File: src/rtl/hamming_pkg.sv
// Shared helpers for the SECDED decoder: codeword geometry, position classification
// and parity-mode encodings.
package hamming_pkg;

    localparam logic PAR_EVEN = 1'b0;
    localparam logic PAR_ODD  = 1'b1;

    // Smallest P with 2^P >= DATA_W + P + 1; scanning downward leaves the smallest match.
    function automatic int calc_p(input int data_w);
        int p;
        p = 0;
        for (int i = 7; i >= 1; i--) begin
            if ((1 << i) >= data_w + i + 1) begin
                p = i;
            end
        end
        return p;
    endfunction

    function automatic int calc_code_w(input int data_w);
        return data_w + calc_p(data_w) + 1;
    endfunction

    function automatic logic is_pow2(input int pos);
        return (pos != 0) && ((pos & (pos - 1)) == 0);
    endfunction

    // Codeword position holding data bit k: the k-th non-power-of-two position from 3 up.
    function automatic int data_pos(input int k);
        int found;
        int cnt;
        found = -1;
        cnt   = 0;
        for (int pos = 3; pos < 128; pos++) begin
            if (!is_pow2(pos)) begin
                if (cnt == k && found < 0) begin
                    found = pos;
                end
                cnt++;
            end
        end
        return found;
    endfunction

endpackage

File: src/rtl/hamming_syndrome.sv
// Combinational syndrome and overall-parity check for one SECDED codeword.
module hamming_syndrome
    import hamming_pkg::*;
#(
    parameter int P      = 3,
    parameter int CODE_W = 8
) (
    input  logic [CODE_W-1:0] code,
    input  logic              parity_type,
    output logic [P-1:0]      syndrome,
    output logic              overall
);

    logic par_inv;

    // Mask of every codeword position whose index has bit_i set.
    function automatic logic [CODE_W-1:0] group_mask(input int bit_i);
        logic [CODE_W-1:0] m;
        m = '0;
        for (int pos = 0; pos < CODE_W; pos++) begin
            m[pos] = pos[bit_i];
        end
        return m;
    endfunction

    assign par_inv = (parity_type != PAR_EVEN);

    generate
        for (genvar gi = 0; gi < P; gi++) begin : g_syn
            localparam logic [CODE_W-1:0] MASK = group_mask(gi);
            assign syndrome[gi] = (^(code & MASK)) ^ par_inv;
        end
    endgenerate

    assign overall = (^code) ^ par_inv;

endmodule

File: src/rtl/hamming_secded_decoder.sv
// Two-stage pipelined Hamming SECDED decoder with valid/ready handshakes and
// saturating corrected/uncorrected error counters.
module hamming_secded_decoder
    import hamming_pkg::*;
#(
    parameter int  DATA_W = 4,
    parameter int  CNT_W  = 16,
    localparam int P      = calc_p(DATA_W),
    localparam int CODE_W = calc_code_w(DATA_W)
) (
    input  logic              clk,
    input  logic              rst_n,
    input  logic              in_valid,
    output logic              in_ready,
    input  logic [CODE_W-1:0] code_in,
    input  logic              parity_type,
    output logic              out_valid,
    input  logic              out_ready,
    output logic [DATA_W-1:0] data_out,
    output logic              single_err,
    output logic              double_err,
    output logic [P:0]        err_pos,
    input  logic              cnt_clr,
    output logic [CNT_W-1:0]  corr_cnt,
    output logic [CNT_W-1:0]  uncorr_cnt
);

    localparam int PW = P + 1;

    logic              s1_valid_reg;
    logic [P-1:0]      s1_syn_reg;
    logic              s1_overall_reg;
    logic [DATA_W-1:0] s1_data_reg;
    logic [P-1:0]      syn_next;
    logic              overall_next;
    logic [DATA_W-1:0] s1_data_next;

    logic              out_valid_reg;
    logic [DATA_W-1:0] data_out_reg;
    logic              single_err_reg;
    logic              double_err_reg;
    logic [P:0]        err_pos_reg;
    logic [DATA_W-1:0] data_corr;
    logic              single_next;
    logic              double_next;
    logic [P:0]        err_pos_next;
    logic              flip;

    logic [CNT_W-1:0]  corr_cnt_reg;
    logic [CNT_W-1:0]  uncorr_cnt_reg;
    logic [CNT_W-1:0]  corr_cnt_next;
    logic [CNT_W-1:0]  uncorr_cnt_next;

    logic              s2_en;
    logic              deliver;

    hamming_syndrome #(
        .P      (P),
        .CODE_W (CODE_W)
    ) u_syndrome (
        .code        (code_in),
        .parity_type (parity_type),
        .syndrome    (syn_next),
        .overall     (overall_next)
    );

    // Parity positions are fully consumed by the syndrome, so only the raw data bits
    // travel down the pipe.
    generate
        for (genvar gi = 0; gi < DATA_W; gi++) begin : g_data
            localparam int POS = data_pos(gi);
            assign s1_data_next[gi] = code_in[POS];
            assign data_corr[gi]    = s1_data_reg[gi] ^ (flip && (s1_syn_reg == P'(POS)));
        end
    endgenerate

    always_comb begin
        single_next  = 1'b0;
        double_next  = 1'b0;
        err_pos_next = '0;
        flip         = 1'b0;
        if (s1_overall_reg) begin
            // A syndrome pointing past the codeword cannot be a single flip.
            if ({1'b0, s1_syn_reg} > PW'(CODE_W - 1)) begin
                double_next = 1'b1;
            end else begin
                single_next  = 1'b1;
                flip         = 1'b1;
                err_pos_next = {1'b0, s1_syn_reg};
            end
        end else if (s1_syn_reg != '0) begin
            double_next = 1'b1;
        end
    end

    assign s2_en    = !out_valid_reg || out_ready;
    assign in_ready = !s1_valid_reg || s2_en;
    assign deliver  = out_valid_reg && out_ready;

    always_comb begin
        corr_cnt_next   = corr_cnt_reg;
        uncorr_cnt_next = uncorr_cnt_reg;
        if (cnt_clr) begin
            corr_cnt_next   = '0;
            uncorr_cnt_next = '0;
        end else if (deliver) begin
            if (single_err_reg && (corr_cnt_reg != '1)) begin
                corr_cnt_next = corr_cnt_reg + 1'b1;
            end
            if (double_err_reg && (uncorr_cnt_reg != '1)) begin
                uncorr_cnt_next = uncorr_cnt_reg + 1'b1;
            end
        end
    end

    always_ff @(posedge clk or negedge rst_n) begin
        if (!rst_n) begin
            s1_valid_reg   <= 1'b0;
            s1_syn_reg     <= '0;
            s1_overall_reg <= 1'b0;
            s1_data_reg    <= '0;
            out_valid_reg  <= 1'b0;
            data_out_reg   <= '0;
            single_err_reg <= 1'b0;
            double_err_reg <= 1'b0;
            err_pos_reg    <= '0;
            corr_cnt_reg   <= '0;
            uncorr_cnt_reg <= '0;
        end else begin
            if (in_ready) begin
                s1_valid_reg <= in_valid;
                if (in_valid) begin
                    s1_syn_reg     <= syn_next;
                    s1_overall_reg <= overall_next;
                    s1_data_reg    <= s1_data_next;
                end
            end
            if (s2_en) begin
                out_valid_reg <= s1_valid_reg;
                if (s1_valid_reg) begin
                    data_out_reg   <= data_corr;
                    single_err_reg <= single_next;
                    double_err_reg <= double_next;
                    err_pos_reg    <= err_pos_next;
                end
            end
            corr_cnt_reg   <= corr_cnt_next;
            uncorr_cnt_reg <= uncorr_cnt_next;
        end
    end

    assign out_valid  = out_valid_reg;
    assign data_out   = data_out_reg;
    assign single_err = single_err_reg;
    assign double_err = double_err_reg;
    assign err_pos    = err_pos_reg;
    assign corr_cnt   = corr_cnt_reg;
    assign uncorr_cnt = uncorr_cnt_reg;

endmodule

File: config.mk
export PLATFORM = ihp-sg13g2
export DESIGN_NAME = hamming_secded_decoder
export DESIGN_NICKNAME = d
export VERILOG_FILES = /design/src/rtl/hamming_pkg.sv /design/src/rtl/hamming_syndrome.sv /design/src/rtl/hamming_secded_decoder.sv
export SDC_FILE = /design/constraint.sdc
export NUM_CORES = 1
export LEC_CHECK = 0
export BUFFER_PORTS_ARGS = -buffer_cell sg13g2_buf_2
export CORE_ASPECT_RATIO = 1.5
export CORE_MARGIN = 25
export CORE_UTILIZATION = 41
export DETAILED_ROUTE_END_ITERATION = 12
export PLACE_DENSITY = 0.66
export SLEW_MARGIN = 40
export SYNTH_ARGS = -nofsm -noshare
export SYNTH_HDL_FRONTEND = slang
export SYNTH_SLANG_ARGS = --single-unit
File: constraint.sdc
create_clock -name clk -period 2.35 [get_ports clk]
set_input_delay 0.47 -clock clk [delete_from_list [all_inputs] [get_ports clk]]
set_output_delay 0.47 -clock clk [all_outputs]
set_load 0.03 [all_outputs]
* After elaboration in Yosys (flattened, before gate mapping) *
Cells that the tools add are included.

cells by class
  bitwise operators = 8
  mux-type cells = 10
  $add $sub $neg = 2
  equality and inequality tests = 6
  reduce and logical (&&, ||, !) cells = 23

operators with widths
  operator                                                          count
  16-bit two-way mux                                                6
  16-bit by 1-bit adder with 16-bit output (second input constant)  2
  16-bit inequality test (second input constant)                    2
  8-bit parity                                                      4
  3-bit == test (second input constant)                             3
  2-bit AND reduction                                               4
  1-bit bitwise XOR                                                 8
  1-bit logical AND                                                 7
  2-bit nonzero test                                                3
  3-bit by 2-bit == test with 1-bit output (second input constant)  1
  1-bit two-way mux                                                 3
  3-bit two-way mux                                                 1
  3-bit nonzero test                                                1
  1-bit zero test                                                   2
  1-bit logical OR                                                  2

storage, ports and cells
  register bits after elaboration = 52
  logic and storage cells = 60
  bits of input ports = 14
  output and inout port bits = 44

* Depth between registers and ports, before layout *
Gate-level depths: netlist of run 1.

  depth after elaboration = 5
  mapped depth = 6
  mapped depth without buffers = 5

* Modules after synthesis *
A second synthesis of run 1 with hierarchy kept.

unflattened totals
  cells, all modules = 290
  area, all modules = 5000.5 um^2

by module, submodules not included
  module                  cells an instance  seq. area each (um^2)  area each (um^2)  instances
  hamming_secded_decoder  277                2498.4                 4811.8            1
  hamming_syndrome        13                 0.0                    188.7             1

* Least setup slack after synthesis of run 1 *
No wires, ideal clock.

  path kind = input-to-reg
  start = input out_ready
  end = register s1_syn_reg[2]
  data arrival time = 1.261 ns
  stages = 4
  path buffers = 1
  required time = 2.228 ns
  setup time = 0.122 ns
  slack = 0.966 ns
  cell sequence = nand3b_1 > nand2_1 > buf_1 > mux2_1

between the ends
  cells in the longest elaborated chain, start to end = 3

RTL lines
  element                        line                           source
  start: declaration             hamming_secded_decoder.sv:18   input logic out_ready,
  1-bit logical OR               hamming_secded_decoder.sv:96   assign s2_en = !out_valid_reg || out_ready;
  1-bit logical OR               hamming_secded_decoder.sv:97   assign in_ready = !s1_valid_reg || s2_en;
  2-bit AND reduction (no line)  n/a
  end signal: assignment         hamming_secded_decoder.sv:133  s1_syn_reg <= syn_next;
  end: declaration               hamming_secded_decoder.sv:31   logic [P-1:0] s1_syn_reg;

No other way between the ends.
A chain may end at the register's enable or synchronous reset.

* Worst setup path in the final report of run 1 *
  start = register corr_cnt_reg[13], in the netlist corr_cnt[13]
  end = register corr_cnt_reg[1], in the netlist corr_cnt[1]

between the ends
  cells in the longest elaborated chain, start to end = 4

RTL lines
  element                        line                           source
  start: declaration             hamming_secded_decoder.sv:49   logic [CNT_W-1:0] corr_cnt_reg;
  start signal: assignment       hamming_secded_decoder.sv:147  corr_cnt_reg <= corr_cnt_next;
  16-bit inequality test         hamming_secded_decoder.sv:107  if (single_err_reg && (corr_cnt_reg != '1)) begin
  1-bit logical AND              hamming_secded_decoder.sv:107
  2-bit nonzero test (no line)   n/a
  2-bit AND reduction (no line)  n/a

No other way between the ends.

==> metrics.txt, run 1 <==
status=finished, final reports clean; # Taps=0; clock skew=0.00534 ns; maximum fanout along the worst path=8; grt total ovfl=0; crit-path leading delay family=simple AND/OR/NAND/NOR gates; Worst Max-Slew Pin Slew=0.449 ns; cell area after synthesis=0.00464 sq mm; static leakage=381 nW; most frequent cell after synthesis=dfrbpq_1; worst vdd rail ir drop=0.00330 V; final period utilization=0.654; Final Hold Fails=0; DRT iter0 DRCs=121; Unique masters post-synth=30; pre-CTS setup slack=0.746 ns; Slowest Stage Delay on Critical Path=0.44 ns; FP Rows=34; Tot GR Track Use=0.0502; Final min period=1.54 ns; TritonCTS clock tree=built; CP max stage cell=nor3_1; Buf+Inv Stages, Crit Path=0; Post-CTS Setup Repair Bufs=0; syn_area_per_cell=17.4 sq um; Slew Limit Fails=0; CP startpoint kind=flop; # fillers=657; WL per Instance=25.7 microns; DRT Pass-1 Iters=4; register area=0.00250 sq mm; diodes inserted=0; top_reg_cell synth=dfrbpq_1; Crit. End Element=flop; most frequent cells after synthesis=dfrbpq_1 (51), nand2_1 (31), nor2_1 (24); drt drc=0; WL final=8890 microns; post-DR vias/cell=6.03; final-stage net count=357; pwr dens=359 mW/mm^2; clock sinks=51; Setup WS post-layout=0.812 ns; initial antenna violation count=0; vias in the first global route=2109; overall power=1.93 mW; Sequential Power Share=0.690; Antenna Violating Nets Remaining=0; Die Ht=180 microns; unrepaired setup endpoints after global routing=no; die area=0.0247 sq mm; Max-slew headroom=0.821; Syn-to-layout area delta=15.6%; maximum clock frequency=0.650 GHz; CP required=2.47 ns; Switching Share=0.205; first-pass GRT wire length=14100 microns; critical-path cell list=nand4_1, nor3_1, a21oi_1, nand2_1, mux2_1; largest net degree at the start of global routing=9; maxcap violations=0; Buffers on Ports=56; flops & latches, synth=51; Crit Path Category=reg -> reg; Reg clk slew, reported paths=0.05 ns; Final setup viols=0; ratio of cells with drive above 1 in the final layout=0.202; clock network fraction of total power=0.174; Worst Hold Class=reg -> reg; clock root buffer=buf_4; # IOs=58; Longest Clk Path Bufs=2; DP HPWL=7060 microns; Starting Density=0.418; Mapped Nets=281; CTS buffer count=9; cells resized by post-CTS repair=0; Layout Utilization=0.483; synthesized instance count=267; Gate power share=0.135; area occupied by multi-input gates=0.00200 sq mm; area share of the largest cell type after synthesis=0.538; Int Power=1.53 mW; hold_buf cts=0; Core Area=0.0111 sq mm; H-Tree Depth=3; Switching Power=0.394 mW; final setup TNS=0 ns; yosys synthesis warning count=1; Seq/Total Area, Yosys=0.538; die width=137 microns; GP Congestion=0.494; Synth area leaders=dfrbpq_1 (54%), xnor2_1 (5.9%), nand2_1 (4.8%), nor2_1 (3.8%), nor3_1 (3.7%); crit path DAT=1.66 ns; total number of vias=2085; top cell type by total area after synthesis=dfrbpq_1; Clock Latency Late Sink=0.23 ns; max-fanout violation count=0
## path summary, 6_finish.rpt
| kind | slack (ns) | cells past startpoint | startpoint | end |
|---|---|---|---|---|
| worst max-delay path | 0.81 | 5 | corr_cnt[13] | corr_cnt[1] |
| worst min-delay path | 0.29 | 2 | data_out[3] | data_out[3] |
| worst max register to register | 0.81 | 5 | corr_cnt[13] | corr_cnt[1] |
| worst min register to register | 0.29 | 2 | data_out[3] | data_out[3] |
| max in group asynchronous | 1.28 | 4 | rst_n | s1_valid_reg |
| min in group asynchronous | 0.45 | 1 | rst_n | uncorr_cnt[10] |
## metal layers
layer | vias up | global-route usage | routed length, microns
Metal2 | 937 | 0.136 | 5050
Metal1 | 1102 | - | -
Metal3 | 46 | 0.0716 | 3600
Metal5 | - | 0 | 0
Metal4 | 0 | 0.00127 | 248
## layout by cell type (no fill, tap or decap), types with 11 or more instances in the layout
cell type and count:
dfrbpq_1 51, buf_2 57, nor3_1 19, nand2_1 31
xor2_1 11, o21ai_1 16, buf_1 17, nor2_1 24
nand3_1 13, a21oi_1 17, inv_1 15, xnor2_1 19
## worst reg2reg max path, stage delays in order (launching register included)
cell      delay (ns)
dfrbpq_1        0.26
nand4_1         0.26
nor3_1          0.44
a21oi_1         0.22
nand2_1         0.09
mux2_1          0.16
## cells by family (layout without fill, tap and decap cells)
kind of cell | after synthesis | in the layout | share of synthesized area
other | 1 | 1 | 0.00156
and+or+nand+nor | 121 | 121 | 0.231
AOI/OAI and AO/OA | 35 | 35 | 0.0700
buffers and inverters | 20 | 99 | 0.0297
xor gates and xnor gates | 30 | 30 | 0.0938
DFF | 51 | 51 | 0.538
muxes | 9 | 9 | 0.0352
## metrics by stage
step | hold WS (ns) | instance area (sq um) | cells
floorplan | 0.273 | 4640 | 267
global placement | 0.274 | 5210 | 332
detailed placement | 0.280 | 5210 | 332
CTS | 0.295 | 5360 | 346
global route | 0.308 | 5360 | 346
finish | 0.289 | 5360 | 346
## final cells by class
cell class,instances,share of cell area
inverters,11,0.0115
multi-input cells,195,0.372
tie cells,1,0.00135
clock inverters,5,0.00507
flip-flops and latches,51,0.466
clock buffers,9,0.0244
repair buffers,74,0.119
## power by group through the flow
stage / Clock, mW / Sequential, mW / Combinational [mW]
floorplan: 0 / 1.39 / 0.116
global placement: 0 / 1.35 / 0.261
detailed placement: 0 / 1.35 / 0.267
CTS: 0.347 / 1.33 / 0.267
global route: 0.382 / 1.34 / 0.291
finish: 0.336 / 1.33 / 0.260
No activity file was read; power rests on OpenSTA's default activity.
==> inputs of run 2 (changes only) <==
Settings changed: ABC_AREA from default to 1, PLACE_DENSITY 0.66 to 0.68.
Clock period 2.35 ns to 1.25 ns, I/O delays scaled along.
==> metrics.txt, run 2 <==
diodes inserted=0; Slew Limit Fails=0; Core Area=0.0118 sq mm; synthesized instance count=335; worst reg2reg path endpoint=corr_cnt[2]; DRT Pass-1 Iters=4; syn_area_per_cell=14.9 sq um; WL per Instance=21.8 microns; Antenna Violating Nets Remaining=0; Final min period=1.53 ns; worst vdd rail ir drop=0.0189 V; most frequent cell after synthesis=nand2_1; origin of the critical flop-to-flop path=corr_cnt[0]; Crit. End Element=flop; Worst Max-Slew Pin Slew=0.284 ns; most frequent cells in the layout=buf_1 (76), buf_2 (75), nand2_1 (49); final setup TNS=-6.84 ns; DR WL Metal3=3960 microns; ratio of cells with drive above 1 in the final layout=0.288; Unique masters post-synth=24; # IOs=58; flops & latches, synth=51; Setup WS post-layout=-0.278 ns; maximum clock frequency=0.654 GHz; failing checks=setup timing; crit path DAT=1.64 ns; CTS buffer count=9; Final Hold Fails=0; Longest Clk Path Bufs=2; H-Tree Depth=3; final period utilization=1.22; TritonCTS clock tree=built; total number of vias=2631; FP Rows=35; pwr dens=591 mW/mm^2; Die Ht=185 microns; GP Congestion=0.500; FF-to-FF setup slack=-0.28 ns; yosys synthesis warning count=1; xor and xnor area share after synthesis=0.0581; top cell type by total area after synthesis=dfrbpq_1; Mapped Nets=349; DP HPWL=8420 microns; first-pass GRT wire length=16800 microns; multiplexer share of the synthesized area=0.0109; status=complete, but fails checks; CP required=1.36 ns; hold path start=code_in[5]; unrepaired setup endpoints after global routing=yes; wire length on Metal2=6300 microns; Reg clk slew, reported paths=0.05 ns; max-fanout violation count=0; Seq/Total Area, Yosys=0.500; worst hold margin=0.215 ns; initial antenna violation count=0; largest family of logic cells by synthesized area=simple AND/OR/NAND/NOR gates; die area=0.0260 sq mm; cell area after synthesis=0.00500 sq mm; die width=140 microns; grt total ovfl=0; clock skew=0.00349 ns; Starting Density=0.423; Buffers on Ports=56; Syn-to-layout area delta=30.1%; commonest non-fill, non-tap cell in the layout=buf_1; post-synthesis compound-gate area fraction=0.0559; Crit Path Category=reg -> reg; Layout Utilization=0.551; Metal4 WL=481 microns; Tot GR Track Use=0.0582; Hold Path Sink=s1_data_reg[1]; static leakage=357 nW; area share of the largest cell type after synthesis=0.500; post-DR vias/cell=5.34; maxcap violations=0; drt drc=0; Final setup viols=32; Clock Latency Late Sink=0.24 ns; clock sinks=51; post-synthesis simple-gate area fraction=0.301; most frequent cells after synthesis=nand2_1 (64), dfrbpq_1 (51), inv_1 (40); largest net degree at the start of global routing=9; DRT iter0 DRCs=153; final-stage net count=502; Worst Hold Class=in -> reg; hold depth=2; maximum fanout along the worst path=3; clock root buffer=buf_4; R2R depth=12; # Taps=0; Max-slew headroom=0.887; top_reg_cell synth=dfrbpq_1; CP startpoint kind=flop; vias in the first global route=2626; WL final=10700 microns; Synth area leaders=dfrbpq_1 (50%), nand2_1 (9.3%), nand3_1 (6.0%), xnor2_1 (4.9%), nor2_1 (4.6%)
-- run 2: cell count changes after synthesis, moves of 7 or more --
cell and change:
nand2_1 +33, inv_1 +30, nand3_1 +20, nor2_1 +8, xor2_1 -8, o21ai_1 -7
-- run 2: worst max-delay path by stage --
stage | to | start
detailed placement | corr_cnt[12] | corr_cnt[1]
global placement | corr_cnt[11] | corr_cnt[1]
floorplan | corr_cnt[5] | corr_cnt[1]
global route | corr_cnt[2] | corr_cnt[0]
finish | corr_cnt[2] | corr_cnt[0]
CTS | corr_cnt[11] | corr_cnt[0]
-- run 2: worst max-delay path, stage by stage (launching register included) --
cell	delay [ns]
dfrbpq_2	0.20
nand2_2	0.06
nor3_2	0.08
nand4_1	0.17
nor3_2	0.12
nand3_1	0.14
nor3_2	0.11
nand3_1	0.13
buf_2	0.12
buf_2	0.10
nand2_2	0.04
nand2_1	0.06
a21oi_1	0.08
-- run 2: layout make-up --
class / instances / area, sq um
Inverter: 42 / 240
Sequential cell: 51 / 2510
Timing Repair Buffer: 154 / 1330
Clock buffer: 11 / 145
Multi-Input combinational cell: 229 / 2240
Tie cell: 1 / 7.26
Fill cell: 697 / 5310
Clock inverter: 5 / 27.2
-- run 2: layer usage --
layer	global-route usage	part of all wire	vias to the layer above
Metal4	0.00217	0.045	0
Metal2	0.168	0.59	1119
Metal3	0.0751	0.37	70
Metal5	0	0	-
Metal1	-	-	1442
-- run 2: kinds of logic after synthesis --
kind of cell | Yosys count
AOI/OAI and AO/OA | 30
xor gates and xnor gates | 20
buffers and inverters | 54
DFF | 51
muxes | 3
other | 1
and+or+nand+nor | 176
-- run 2: where the power goes --
group / total (mW) / switching, mW / internal [mW]
clock network: 0.658 / 0.363 / 0.295
logic: 0.668 / 0.424 / 0.245
registers: 2.52 / 0.0755 / 2.44
-- run 2: what timing repair did --
item	CTS	global route
endpoints found under the setup margin	32	32
resized for setup	21	23
hold buffers	0	0
setup buffers	21	8
pin swaps	15	10
-- run 2: per-stage QoR --
| stage | worst slack [ns] | instances | area, sq um | power [mW] |
|---|---|---|---|---|
| 6_report | -0.278 | 493 | 6500 | 3.85 |
| 2_1_floorplan | -0.341 | 335 | 5030 | 2.93 |
| 3_5_place_dp | -0.301 | 450 | 5960 | 3.22 |
| 5_1_grt | -0.423 | 493 | 6500 | 4.02 |
| 4_1_cts | -0.253 | 487 | 6390 | 3.88 |
| 3_3_place_gp | -0.185 | 450 | 5960 | 3.20 |
